[src/rtl/wash_sequencer.sv]
// rtl/wash_sequencer.sv - timed FILL/WASH/RINSE/SPIN program sequencer with BCD countdown
// Optional pause support is built only when WASH_SEQ_PAUSE_EN is defined.
module wash_sequencer #(
    parameter int CLK_HZ  = 100_000_000,
    parameter int FILL_S  = 5,
    parameter int WASH_S  = 30,
    parameter int RINSE_S = 20,
    parameter int SPIN_S  = 15
) (
    input  logic       clk,
    input  logic       rst,
    input  logic       start,
    input  logic       stop,
    input  logic       pause,
    input  logic [1:0] mode,
    output logic [2:0] phase,
    output logic [3:0] n1,
    output logic [3:0] n2,
    output logic [3:0] n3,
    output logic [3:0] n0,
    output logic [7:0] st_light,
    output logic       valve,
    output logic [1:0] motor,
    output logic       busy,
    output logic       done
);

    localparam logic [2:0] PH_IDLE  = 3'd0;
    localparam logic [2:0] PH_FILL  = 3'd1;
    localparam logic [2:0] PH_WASH  = 3'd2;
    localparam logic [2:0] PH_RINSE = 3'd3;
    localparam logic [2:0] PH_SPIN  = 3'd4;
    localparam logic [2:0] PH_DONE  = 3'd5;

    localparam logic [1:0] MODE_FWS  = 2'b01;
    localparam logic [1:0] MODE_SPIN = 2'b10;
    localparam logic [1:0] MODE_FRS  = 2'b11;

    localparam int            PW     = (CLK_HZ > 1) ? $clog2(CLK_HZ) : 1;
    localparam logic [PW-1:0] PS_MAX = PW'(CLK_HZ - 1);

    // Binary seconds to three packed BCD digits (hundreds:tens:ones).
    function automatic logic [11:0] to_bcd(input int v);
        to_bcd = {4'(v / 100), 4'((v / 10) % 10), 4'(v % 10)};
    endfunction

    localparam logic [11:0] FILL_BCD  = to_bcd(FILL_S);
    localparam logic [11:0] WASH_BCD  = to_bcd(WASH_S);
    localparam logic [11:0] RINSE_BCD = to_bcd(RINSE_S);
    localparam logic [11:0] SPIN_BCD  = to_bcd(SPIN_S);

    // Duration loaded on entry to a phase; IDLE and DONE show 000.
    function automatic logic [11:0] phase_dur(input logic [2:0] ph);
        case (ph)
            PH_FILL:  phase_dur = FILL_BCD;
            PH_WASH:  phase_dur = WASH_BCD;
            PH_RINSE: phase_dur = RINSE_BCD;
            PH_SPIN:  phase_dur = SPIN_BCD;
            default:  phase_dur = 12'h000;
        endcase
    endfunction

    // Successor of a busy phase within the chain selected by the latched mode.
    function automatic logic [2:0] next_phase(input logic [1:0] m, input logic [2:0] ph);
        case (ph)
            PH_FILL:  next_phase = (m == MODE_FRS) ? PH_RINSE : PH_WASH;
            PH_WASH:  next_phase = (m == MODE_FWS) ? PH_SPIN : PH_RINSE;
            PH_RINSE: next_phase = PH_SPIN;
            default:  next_phase = PH_DONE;
        endcase
    endfunction

    // BCD decrement with borrow; never called on 000 or 001.
    function automatic logic [11:0] bcd_dec(input logic [11:0] v);
        logic [3:0] d2, d1, d0;
        d2 = v[11:8];
        d1 = v[7:4];
        d0 = v[3:0];
        if (d0 != 4'd0) begin
            d0 = d0 - 4'd1;
        end else begin
            d0 = 4'd9;
            if (d1 != 4'd0) begin
                d1 = d1 - 4'd1;
            end else begin
                d1 = 4'd9;
                d2 = d2 - 4'd1;
            end
        end
        bcd_dec = {d2, d1, d0};
    endfunction

    logic          pause_eff;
`ifdef WASH_SEQ_PAUSE_EN
    assign pause_eff = pause;
`else
    logic          unused_pause;
    assign unused_pause = pause;
    assign pause_eff    = 1'b0;
`endif

    logic [2:0]    phase_q, phase_d;
    logic [1:0]    mode_q, mode_d;
    logic [PW-1:0] cnt_q, cnt_d;
    logic [11:0]   bcd_q, bcd_d;
    logic [3:0]    n0_q, n0_d;
    logic [7:0]    st_light_q, st_light_d;
    logic          valve_q, valve_d;
    logic [1:0]    motor_q, motor_d;
    logic          busy_q, busy_d;
    logic          done_q, done_d;
    logic          paused_d;
    logic          tick;

    // A tick is taken even if pause rises in the same cycle; the freeze starts after it.
    assign tick = busy_q && (cnt_q == PS_MAX);

    // Program state: stop beats start, start only from IDLE/DONE, ticks drive the countdown.
    always_comb begin
        phase_d = phase_q;
        mode_d  = mode_q;
        cnt_d   = cnt_q;
        bcd_d   = bcd_q;
        if (stop) begin
            phase_d = PH_IDLE;
            bcd_d   = 12'h000;
            cnt_d   = '0;
        end else if (start && (phase_q == PH_IDLE || phase_q == PH_DONE)) begin
            mode_d  = mode;
            phase_d = (mode == MODE_SPIN) ? PH_SPIN : PH_FILL;
            bcd_d   = phase_dur(phase_d);
            cnt_d   = '0;
        end else if (busy_q) begin
            if (tick) begin
                cnt_d = '0;
                if (bcd_q == 12'h001) begin
                    phase_d = next_phase(mode_q, phase_q);
                    bcd_d   = phase_dur(phase_d);
                end else begin
                    bcd_d = bcd_dec(bcd_q);
                end
            end else if (!pause_eff) begin
                cnt_d = cnt_q + PW'(1);
            end
        end
    end

    // Registered output decode from the next phase, with the pause override on top.
    always_comb begin
        valve_d    = 1'b0;
        motor_d    = 2'b00;
        st_light_d = 8'h00;
        n0_d       = 4'd0;
        busy_d     = 1'b0;
        done_d     = 1'b0;
        case (phase_d)
            PH_FILL:  begin valve_d = 1'b1; st_light_d = 8'h01; n0_d = 4'd1; busy_d = 1'b1; end
            PH_WASH:  begin motor_d = 2'b01; st_light_d = 8'h03; n0_d = 4'd2; busy_d = 1'b1; end
            PH_RINSE: begin motor_d = 2'b01; st_light_d = 8'h07; n0_d = 4'd3; busy_d = 1'b1; end
            PH_SPIN:  begin motor_d = 2'b10; st_light_d = 8'h0F; n0_d = 4'd4; busy_d = 1'b1; end
            PH_DONE:  begin st_light_d = 8'hFF; done_d = 1'b1; end
            default:  ;
        endcase
        paused_d = pause_eff && busy_d;
        if (paused_d) begin
            valve_d    = 1'b0;
            motor_d    = 2'b00;
            n0_d       = 4'd10;
            st_light_d = st_light_d | 8'h80;
        end
    end

    // State and output registers; reset clears everything without waiting for a clock.
    always_ff @(posedge clk or posedge rst) begin
        if (rst) begin
            phase_q    <= PH_IDLE;
            mode_q     <= 2'b00;
            cnt_q      <= '0;
            bcd_q      <= 12'h000;
            n0_q       <= 4'd0;
            st_light_q <= 8'h00;
            valve_q    <= 1'b0;
            motor_q    <= 2'b00;
            busy_q     <= 1'b0;
            done_q     <= 1'b0;
        end else begin
            phase_q    <= phase_d;
            mode_q     <= mode_d;
            cnt_q      <= cnt_d;
            bcd_q      <= bcd_d;
            n0_q       <= n0_d;
            st_light_q <= st_light_d;
            valve_q    <= valve_d;
            motor_q    <= motor_d;
            busy_q     <= busy_d;
            done_q     <= done_d;
        end
    end

    assign phase    = phase_q;
    assign n3       = bcd_q[11:8];
    assign n2       = bcd_q[7:4];
    assign n1       = bcd_q[3:0];
    assign n0       = n0_q;
    assign st_light = st_light_q;
    assign valve    = valve_q;
    assign motor    = motor_q;
    assign busy     = busy_q;
    assign done     = done_q;

endmodule

[config.mk]
export PLATFORM = ihp-sg13g2
export DESIGN_NAME = wash_sequencer
export DESIGN_NICKNAME = d
export VERILOG_FILES = /design/src/rtl/wash_sequencer.sv
export SDC_FILE = /design/constraint.sdc
export NUM_CORES = 1
export LEC_CHECK = 0
export BUFFER_PORTS_ARGS = -buffer_cell sg13g2_buf_2
export CAP_MARGIN = 20
export CORE_MARGIN = 18
export CORE_UTILIZATION = 45
export DETAILED_ROUTE_END_ITERATION = 7
export HOLD_SLACK_MARGIN = 0.08
export PLACE_DENSITY = 0.74
export SYNTH_ARGS = -nofsm -noshare
export SYNTH_HDL_FRONTEND = slang
export SYNTH_SLANG_ARGS = --single-unit
[constraint.sdc]
create_clock -name clk -period 1.9 [get_ports clk]
set_clock_uncertainty 0.05 [all_clocks]
set_input_delay 0.38 -clock clk [delete_from_list [all_inputs] [get_ports clk]]
set_output_delay 0.38 -clock clk [all_outputs]
set_load 0.03 [all_outputs]
Yosys cells after proc, flatten, opt, wreduce, memory -nomap -nowiden
Index checks and enable logic that the tools add are counted.
{"block": "classes", "n_div": 0, "addsub": 4, "n_shift": 0, "eq_ne": 24, "n_lt_le_gt_ge": 0, "n_mul": 0, "n_bitwise": 1, "reduce_logical": 14, "mux": 36}
{"op": "$mux 27", "count": 4}
{"op": "$mux 12", "count": 5}
{"op": "$pmux 6 s4", "count": 2}
{"op": "$pmux 8 s5", "count": 1}
{"op": "$mux 3", "count": 12}
{"op": "$add 27x1->27 const B", "count": 1}
{"op": "$eq 27x27->1 const B", "count": 1}
{"op": "$eq 3x2->1 const B", "count": 8}
{"op": "$mux 4", "count": 5}
{"op": "$eq 3x3->1 const B", "count": 5}
{"op": "$eq 12x1->1 const B", "count": 1}
{"op": "$eq 3x1->1 const B", "count": 4}
{"op": "$pmux 3 s4", "count": 1}
{"op": "$sub 4x1->4 const B", "count": 3}
{"op": "$pmux 3 s3", "count": 1}
{"op": "$ne 4x4->1 const B", "count": 2}
{"op": "$reduce_bool 4->1", "count": 2}
{"op": "$reduce_bool 3->1", "count": 2}
{"op": "$eq 2x2->1 const B", "count": 2}
{"op": "$mux 1", "count": 4}
{"op": "$pmux 2 s2", "count": 1}
{"op": "$reduce_and 2->1", "count": 2}
{"op": "$reduce_and 4->1", "count": 1}
{"op": "$reduce_or 4->1", "count": 1}
{"op": "other kinds (7)", "count": 8}
{"block": "totals", "input_bits": 7, "latch_bits": 0, "word_cells": 91, "regBits": 61, "mem_bits_rw": 0, "rom_bits": 0, "n_memories": 0}

Logic depth before layout (Yosys ltp)
Gate-level depths: netlist of run 1.
{"block": "logic_depth", "depth_word": 16, "depth_mapped": 8, "mapped_depth_nobuf": 6}

Least setup slack after synthesis of run 1
OpenSTA, ideal clock, no wires.
{"block": "synth_timing", "path_type": "register -> register", "from": "register bcd_q[4]", "to": "register busy_q, in the netlist busy", "setup_ns": 0.123, "t_required_ns": 1.727, "path_buffers": 0, "arrival_ns": 1.432, "slack_ns": 0.295, "path_stages_with_launch": 7, "cell_sequence": "dfrbpq_1 -> nor4_2 -> nand4_1 -> nor4_2 -> mux2_2 -> or4_1 -> nand3_1"}
{"block": "synth_via", "elab_chain_len": 9}
{"element": "start, declared", "line_no": "105", "rtl": "logic [11:0] bcd_q, bcd_d;"}
{"element": "start signal, assigned", "line_no": "179", "rtl": "bcd_q <= 12'h000;"}
{"element": "start signal, assigned", "line_no": "190", "rtl": "bcd_q <= bcd_d;"}
{"element": "$eq 12x1->1 *", "line_no": "136", "rtl": "if (bcd_q == 12'h001) begin"}
{"element": "$mux 3 *", "line_no": "136"}
{"element": "$mux 3 *", "line_no": "134", "rtl": "if (tick) begin"}
{"element": "$mux 3 *", "line_no": "133", "rtl": "end else if (busy_q) begin"}
{"element": "$mux 3 *", "line_no": "128", "rtl": "end else if (start && (phase_q == PH_IDLE || phase_q == PH_DONE)) begin"}
{"element": "$mux 3 *", "line_no": "124", "rtl": "if (stop) begin"}
{"element": "$eq 3x3->1, or another cell as far along", "line_no": "156", "rtl": "case (phase_d)"}
{"element": "$reduce_or 4->1 (no source line) *"}
{"element": "$mux 1 *", "line_no": "156"}
{"element": "via busy_d", "line_no": "110", "rtl": "logic busy_q, busy_d;"}
{"element": "end signal, assigned", "line_no": "195", "rtl": "busy_q <= busy_d;"}
{"element": "end, declared", "line_no": "110"}
Mark *: on every way through the listed nets, which the timed path passes. The rest lies on a longest branch.
A chain may end at the register's enable or synchronous reset.

Worst setup path in the final report of run 1
{"block": "layout_timing", "from": "register cnt_q[4]", "to": "register busy_q, in the netlist busy"}
{"block": "layout_via", "elab_chain_len": 9}
{"element": "start, declared", "line_no": "104", "rtl": "logic [PW-1:0] cnt_q, cnt_d;"}
{"element": "start signal, assigned", "line_no": "189", "rtl": "cnt_q <= cnt_d;"}
{"element": "$eq 27x27->1 *", "line_no": "116", "rtl": "assign tick = busy_q && (cnt_q == PS_MAX);"}
{"element": "$logic_and 1x1->1 *", "line_no": "116"}
{"element": "$mux 3 *", "line_no": "134"}
{"element": "$mux 3 *", "line_no": "133"}
{"element": "$mux 3 *", "line_no": "128"}
{"element": "$mux 3 *", "line_no": "124"}
{"element": "$eq 3x3->1, or another cell as far along", "line_no": "156"}
{"element": "$reduce_or 4->1 (no source line) *"}
{"element": "$mux 1 *", "line_no": "156"}
{"element": "via busy_d", "line_no": "110"}
Marks and branches as above.

==> results of run 1 <==
==> cell families (layout without fill, tap and decap cells) <==
group,count (synthesis),after routing,synth area share
buf+inv,34,91,0.0415
simple gates,160,160,0.283
flops,54,54,0.500
compound gates,54,54,0.0970
other cells,1,1,0.00137
mux,8,8,0.0278
xor+xnor,18,18,0.0494
==> per-stage QoR <==
stage               instance area (um2)  setup WS [ns]  hold WS, ns
floorplan                          5290          0.295        0.230
global placement                   5690          0.176        0.252
detailed placement                 5690          0.147        0.254
CTS                                5830          0.143        0.245
global route                       5830         0.0149        0.243
finish                             5830          0.166        0.262
==> metal layers <==
layer   vias up  share of wire
Metal1     1285              -
Metal2     1092           0.54
Metal3       66           0.42
Metal4        2          0.036
Metal5        -        0.00042
==> area by class of cell <==
class	count	area, um2	share of cell area
Clock buffer	9	131	0.0224
Sequential cell	54	2650	0.454
Inverter	16	87.1	0.0149
Tie cell	1	7.26	0.00124
Multi-Input combinational cell	240	2420	0.415
Timing Repair Buffer	64	532	0.0912
Clock inverter	2	10.9	0.00187
==> flip-flops by register name, indices dropped and copies added, names as in the netlist <==
name / flops
valve: 1
bcd_q: 12
phase: 3
done: 1
busy: 1
mode_q: 2
cnt_q: 27
st_light: 4
n0: 2
motor: 1
==> power by group <==
part	internal, mW	switching (mW)
registers	1.58	0.0201
clock network	0.178	0.231
logic	0.0758	0.136
total	1.83	0.387
==> worst max-delay path, cell delays in order (launching register included) <==
cell and delay, ns:
dfrbpq_1 0.23, and4_1 0.27, nand4_1 0.23, nor4_2 0.28, mux2_2 0.27, or4_1 0.22, nand3_1 0.06
==> how the worst max path moves through the flow <==
stage	slack [ns]	endpoint	start	cells past startpoint
after floorplan	0.29	busy	bcd_q[4]	6
after CTS	0.14	busy	cnt_q[4]	6
after detailed placement	0.15	busy	cnt_q[4]	6
after global placement	0.18	busy	cnt_q[4]	6
after global routing	0.01	busy	cnt_q[4]	6
final	0.17	busy	cnt_q[4]	6
==> placed cells by master (no fill, tap or decap), types with 11 or more instances in the layout <==
master,n
dfrbpq_1,54
buf_2,37
nand2_1,32
nor2_1,29
buf_1,27
o21ai_1,26
a21oi_1,21
nand3_1,19
inv_1,18
xor2_1,12
nand4_1,11
==> flow_summary.toml, run 1 <==
[outcome]
status = "finished, final reports clean"

[cells_and_area]
nNetsFinal = 393
area_growth_syn_to_layout_pct = 10.2
finish.utilization = 0.510
stdcell_count = 386
diodes = 0
layout-drive-gt1-share = 0.135
fillers = 666

[global_routing]
grt.busiest_layer = "Metal2"
grt-ovfl-total = 0
use_metal3 = 0.0926
grt_max_degree = 9
grt_first_pass_wirelength_um = 15300
globalRoutemetal4Util = 0
antenna_found_initial = 0
grt_util_all_layers = 0.0630
grt_pass1_vias = 2420
metal2_usage = 0.169

[sta]
max_freq_ghz = 0.577
period_share = 0.912
setup_tns_ns = 0
max-slew-margin-rel = 0.838
tightestPinTransition_ns = 0.406
drv_fanout = 0
setup_viol = 0
rsz0062_at_grt = "no"
final-hold-violation-count = 0
min_period_ns = 1.73
report.final.slew_viol_count = 0

[run]
maxCapViolations = 0

[min_path]
hold_class = "input port to register"
min_to = "phase[2]"
worstHoldStart = "stop"
whs_path_depth = 2

[floorplanning]
num_io_pins = 39
coreArea_um2 = 11400
rows = 28
n_tap_cell = 0
fp.dieW_um = 144
die-area_um2 = 20900
initial_utilization = 0.463
die_h_um = 144

[pwr]
total_power_mw = 2.22
peakVddDrop_v = 0.00414
power.density_nw_per_um2 = 380
p_leak_nw = 372

[logic_synthesis]
yosysMostFrequentCell = "dfrbpq_1"
synth_ff_type = "dfrbpq_1"
ys_seq_area_frac = 0.500
ys_warn_count = 1
synth_nets = 336
ys_seq_elements = 54
synth_cells = 329
yosysUniqueCellTypes = 31
synth_top_cell_area_share = 0.500
syn-cell-area_um2 = 5290
synthTopCellsByCount = "54 x dfrbpq_1, 32 x nand2_1, 29 x nor2_1"
yosys-top-cells-area = "dfrbpq_1 50%, o21ai_1 4.5%, nand2_1 4.4%"
yosys.area.top_type = "dfrbpq_1"
avgSynthCellArea_um2 = 16.1

[critical_path]
r2r-start = "cnt_q[4]"
end_kind = "register"
cp_max_fo = 7
rr_endpoint = "busy"
critical_path_class = "register to register"
reg2reg_slack_ns = 0.17
worstPathArrival_ns = 1.79
ff2ff_path_depth = 6
required_ns = 1.96
startpoint_type = "register"

[clock_tree]
post-cts-setup-buffers = 0
cts_sinks = 54
cts_buffer_depth = 2
clockRootBuffer = "buf_4"
cts_buffers = 9
clk_latency_ns = 0.23
cts_resized = 0
clk_pin_slew_ns = 0.05
htreeDepth = 3
cts_tree = "done"
holdBufCountCts = 0

[routing]
vias = 2445
wl_metal2_um = 5130
viasPerCell = 6.33
drt-total-wl_um = 9480
first_iter_violations = 160
avgRoutedWirePerCell_um = 24.6
wl_metal3_um = 4010
wl_metal4_um = 341
drtPass1Iterations = 4
drc = 0
ant_nets = 0

[placement]
dp_hpwl_um = 7360
port_buffers = 36
placed_cells = 375
gp_congestion = 0.491
No activity file was read; power rests on OpenSTA's default activity.
==> run 2: changes to the inputs <==
--- a/config.mk
+++ b/config.mk
@@ -7,11 +7,13 @@
 export LEC_CHECK = 0
 export BUFFER_PORTS_ARGS = -buffer_cell sg13g2_buf_2
 export CAP_MARGIN = 20
+export CELL_PAD_IN_SITES_DETAIL_PLACEMENT = 0
+export CELL_PAD_IN_SITES_GLOBAL_PLACEMENT = 1
 export CORE_MARGIN = 18
 export CORE_UTILIZATION = 45
 export DETAILED_ROUTE_END_ITERATION = 7
 export HOLD_SLACK_MARGIN = 0.08
-export PLACE_DENSITY = 0.74
+export PLACE_DENSITY = 0.88
 export SYNTH_ARGS = -nofsm -noshare
 export SYNTH_HDL_FRONTEND = slang
 export SYNTH_SLANG_ARGS = --single-unit
==> run 2 against run 1 <==
Compared with the run above: clock power up 2%; register-to-register slack hardly changed; critical path depth unchanged; power grew 0.14%; sequential power about the same; hold slack improved by 0.0095 ns; count of clock-buffer cells in the layout stayed put; sequential cell count unchanged; routed wire length is 2.6% lower; utilization is 0.14 points lower.
==> flow_summary.toml, run 2 (synthesis gave the netlist of run 1 again) <==
[sta]
max-slew-margin-rel = 0.860
rsz0062_at_grt = "no"
drv_fanout = 0
max_freq_ghz = 0.577
min_period_ns = 1.73
period_share = 0.913
final-hold-violation-count = 0
setup_tns_ns = 0
report.final.slew_viol_count = 0
setup_viol = 0
tightestPinTransition_ns = 0.351

[clock_tree]
clockRootBuffer = "buf_4"
cts_buffers = 9
cts_tree = "done"
cts_buffer_depth = 2
clk_pin_slew_ns = 0.05
cts_sinks = 54
clk_latency_ns = 0.24
holdBufCountCts = 0
htreeDepth = 3
cts_resized = 0
post-cts-setup-buffers = 0

[critical_path]
required_ns = 1.95
crit_cells = 6
cp_max_fo = 6
rr_endpoint = "busy"
startpoint_type = "register"
path_delay_family = "simple AND/OR/NAND/NOR gates"
reg2reg_slack_ns = 0.17
path_cells = "and4_1 -> nand4_1 -> nor4_2 -> mux2_2 -> or4_1 -> nand3_1"
end_kind = "register"
cp-startpoint = "cnt_q[16]"
endpoint = "busy"
slowest_delay_ns = 0.28
critical_path_class = "register to register"
r2r-start = "cnt_q[16]"
ff2ff_path_depth = 6
worstPathArrival_ns = 1.79
slowest_stage = "nor4_2"
path_buf_inv = 0

[routing]
drc = 0
first_iter_violations = 125
vias = 2369
avgRoutedWirePerCell_um = 24.1
viasPerCell = 6.19
drt-total-wl_um = 9230
drtPass1Iterations = 4
ant_nets = 0

[placement]
dp_hpwl_um = 7170
gp_congestion = 0.492
port_buffers = 36

[outcome]
status = "finished, final reports clean"

[cells_and_area]
diodes = 0
layout-drive-gt1-share = 0.136
largest_register = "cnt_q"
largest_register_ffs = 27
layout_commonest_cell = "dfrbpq_1"
nNetsFinal = 390
area_growth_syn_to_layout_pct = 9.91
mostFrequentLayoutCells = "54 x dfrbpq_1, 36 x buf_2, 32 x nand2_1"

[floorplanning]
fp.dieW_um = 144
die-area_um2 = 20900
num_io_pins = 39
rows = 28
n_tap_cell = 0
initial_utilization = 0.463
coreArea_um2 = 11400
die_h_um = 144

[pwr]
total_power_mw = 2.22
power.density_nw_per_um2 = 382
p_leak_nw = 374
peakVddDrop_v = 0.00433

[run]
maxCapViolations = 0

[global_routing]
grt_pass1_vias = 2521
grt_first_pass_wirelength_um = 15700
grt-ovfl-total = 0
grt_util_all_layers = 0.0636
grt_max_degree = 9
antenna_found_initial = 0

[min_path]
hold_class = "register to register"
worstHoldStart = "cnt_q[26]"
-- run 2: changes by cell type in the layout (fill, tap and decap cells not counted) --
cell   previous run  this run
buf_1            27        24
buf_2            37        36
buf_4             9        10
-- run 2: how the worst min path moves through the flow --
stage                     end  slack, ns  cells after the start
floorplan           cnt_q[26]       0.23                      2
global placement    cnt_q[26]       0.25                      2
detailed placement  cnt_q[26]       0.26                      2
CTS                  phase[2]       0.26                      2
global route         phase[2]       0.25                      2
finish              cnt_q[26]       0.27                      2
-- run 2: final cells by class --
cell class / count / area, um2
inverter: 16 / 87.1
tie: 1 / 7.26
multi-input combinational: 240 / 2420
sequential: 54 / 2650
clock inverter: 2 / 10.9
timing repair buffer: 61 / 515
fill: 670 / 5620
clock buffer: 9 / 131
-- run 2: metal layers --
metal,vias up,wire (um),global-route usage
Metal1,1282,-,-
Metal2,1068,4970,0.157
Metal3,19,4170,0.103
Metal4,0,98,0
Metal5,-,0,0
-- run 2: through the flow --
step | setup slack (ns) | utilization | hold slack [ns] | instances | area [um2]
CTS | 0.172 | 0.509 | 0.260 | 383 | 5820
floorplan | 0.295 | - | 0.230 | 329 | 5290
finish | 0.166 | 0.509 | 0.272 | 383 | 5820
global placement | 0.221 | 0.496 | 0.251 | 372 | 5670
global route | 0.0198 | 0.509 | 0.253 | 383 | 5820
detailed placement | 0.201 | 0.496 | 0.265 | 372 | 5670
-- run 2: worst register-to-register path: cells and delay by family (launching register included) --
family | cells | stage delay, ns
multiplexers | 1 | 0.27
flip-flops | 1 | 0.23
AND/OR/NAND/NOR | 5 | 1.06
-- run 2: where the power goes --
part / switching (mW) / internal (mW)
Sequential: 0.0226 / 1.58
Clock: 0.238 / 0.178
Combinational: 0.131 / 0.0744
Total: 0.392 / 1.83
==> run 3: changes to the inputs <==
--- a/config.mk
+++ b/config.mk
@@ -5,15 +5,15 @@
 export SDC_FILE = /design/constraint.sdc
 export NUM_CORES = 1
 export LEC_CHECK = 0
-export BUFFER_PORTS_ARGS = -buffer_cell sg13g2_buf_2
 export CAP_MARGIN = 20
 export CELL_PAD_IN_SITES_DETAIL_PLACEMENT = 0
 export CELL_PAD_IN_SITES_GLOBAL_PLACEMENT = 1
 export CORE_MARGIN = 18
 export CORE_UTILIZATION = 45
 export DETAILED_ROUTE_END_ITERATION = 7
+export DONT_BUFFER_PORTS = 1
 export HOLD_SLACK_MARGIN = 0.08
-export PLACE_DENSITY = 0.88
+export PLACE_DENSITY = 0.83
 export SYNTH_ARGS = -nofsm -noshare
 export SYNTH_HDL_FRONTEND = slang
 export SYNTH_SLANG_ARGS = --single-unit
==> run 3 against run 2 <==
Compared with the run above: combinational power fell by 12%; register-to-register slack about the same; routed wire length shrank 0.29%; largest power group unchanged; highest routed layer unchanged.
==> flow_summary.toml, run 3 (synthesis gave the netlist of run 1 again) <==
[sta]
setup_tns_ns = 0
finalWorstSetupSlack_ns = 0.175
max-slew-margin-rel = 0.752
whs_ns = 0.135
setup_viol = 0
rsz0062_at_grt = "no"
period_share = 0.908
min_period_ns = 1.73
final-hold-violation-count = 0
max_freq_ghz = 0.580
tightestPinTransition_ns = 0.622
report.final.slew_viol_count = 0
drv_fanout = 0

[clock_tree]
clk_pin_slew_ns = 0.05
cts_buffer_depth = 2
cts_tree = "done"
cts_sinks = 54
post-cts-setup-buffers = 0
clk_latency_ns = 0.24
holdBufCountCts = 0
clockRootBuffer = "buf_4"
htreeDepth = 3
cts_resized = 0
cts_buffers = 9

[floorplanning]
die_h_um = 144
coreArea_um2 = 11400
num_io_pins = 39
n_tap_cell = 0
die-area_um2 = 20900
rows = 28
initial_utilization = 0.463
fp.dieW_um = 144

[min_path]
hold_class = "input port to register"
whs_path_depth = 1

[cells_and_area]
layout-drive-gt1-share = 0.0417
layout_commonest_cell = "dfrbpq_1"
nNetsFinal = 367
largest_register = "cnt_q"
mostFrequentLayoutCells = "54 x dfrbpq_1, 38 x buf_1, 32 x nand2_1"
largest_register_ffs = 27
diodes = 0
area_growth_syn_to_layout_pct = 5.38

[critical_path]
startpoint_type = "register"
cp-startpoint = "cnt_q[4]"
worstPathArrival_ns = 1.79
path_buf_inv = 0
crit_cells = 6
path_cells = "and4_1 -> nand4_1 -> nor4_2 -> mux2_2 -> or4_1 -> nand3_1"
rr_endpoint = "busy"
ff2ff_path_depth = 6
required_ns = 1.96
end_kind = "register"
path_delay_family = "simple AND/OR/NAND/NOR gates"
cp_max_fo = 7
reg2reg_slack_ns = 0.17
critical_path_class = "register to register"
r2r-start = "cnt_q[4]"
endpoint = "busy"
slowest_delay_ns = 0.27
slowest_stage = "and4_1"

[global_routing]
grt_pass1_vias = 2407
grt-ovfl-total = 0
grt_first_pass_wirelength_um = 15400
grt_max_degree = 12
antenna_found_initial = 0
grt_util_all_layers = 0.0639

[routing]
avgRoutedWirePerCell_um = 25.6
drc = 0
first_iter_violations = 129
ant_nets = 0
viasPerCell = 6.45
vias = 2321
drt-total-wl_um = 9210
drtPass1Iterations = 4

[placement]
dp_hpwl_um = 7180
preCtsSetupSlack_ns = 0.172
gp_congestion = 0.479
port_buffers = 0

[pwr]
power.density_nw_per_um2 = 395
peakVddDrop_v = 0.00314
p_leak_nw = 383

[outcome]
status = "finished, final reports clean"

[run]
maxCapViolations = 0
-- run 3: worst register-to-register path: stages (launching register included) --
cell and delay [ns]:
dfrbpq_1 0.24, and4_1 0.27, nand4_1 0.21, nor4_2 0.27
mux2_2 0.27, or4_1 0.23, nand3_1 0.06
-- run 3: how the worst min path moves through the flow --
stage	startpoint	endpoint	slack (ns)
after floorplan	cnt_q[26]	cnt_q[26]	0.23
after global placement	cnt_q[26]	cnt_q[26]	0.25
after detailed placement	cnt_q[26]	cnt_q[26]	0.26
after CTS	stop	bcd_q[2]	0.13
after global routing	stop	bcd_q[2]	0.11
final	stop	bcd_q[2]	0.14
-- run 3: routing by layer --
metal	vias up	global-route usage	routed length, um
Metal1	1232	-	-
Metal2	1071	0.163	5070
Metal3	18	0.100	4060
Metal4	0	0	73
Metal5	-	0	0
-- run 3: power breakdown --
| part | switching [mW] | internal (mW) |
|---|---|---|
| clock | 0.237 | 0.178 |
| combinational | 0.120 | 0.0610 |
| sequential | 0.0311 | 1.58 |
-- run 3: layout make-up --
type                            count  area (um2)
Multi-Input combinational cell    240        2420
Tie cell                            1        7.26
Timing Repair Buffer               38         276
Clock buffer                        9         131
Sequential cell                    54        2650
Fill cell                         682        5860
Inverter                           16        87.1
Clock inverter                      2        10.9
-- run 3: through the flow --
step | total power, mW | utilization | cell area [um2] | instances
finish | 2.20 | 0.488 | 5580 | 360
global route | 2.28 | 0.488 | 5580 | 360
CTS | 2.22 | 0.488 | 5580 | 360
detailed placement | 1.81 | 0.475 | 5430 | 349
global placement | 1.81 | 0.475 | 5430 | 349
floorplan | 1.76 | - | 5290 | 329
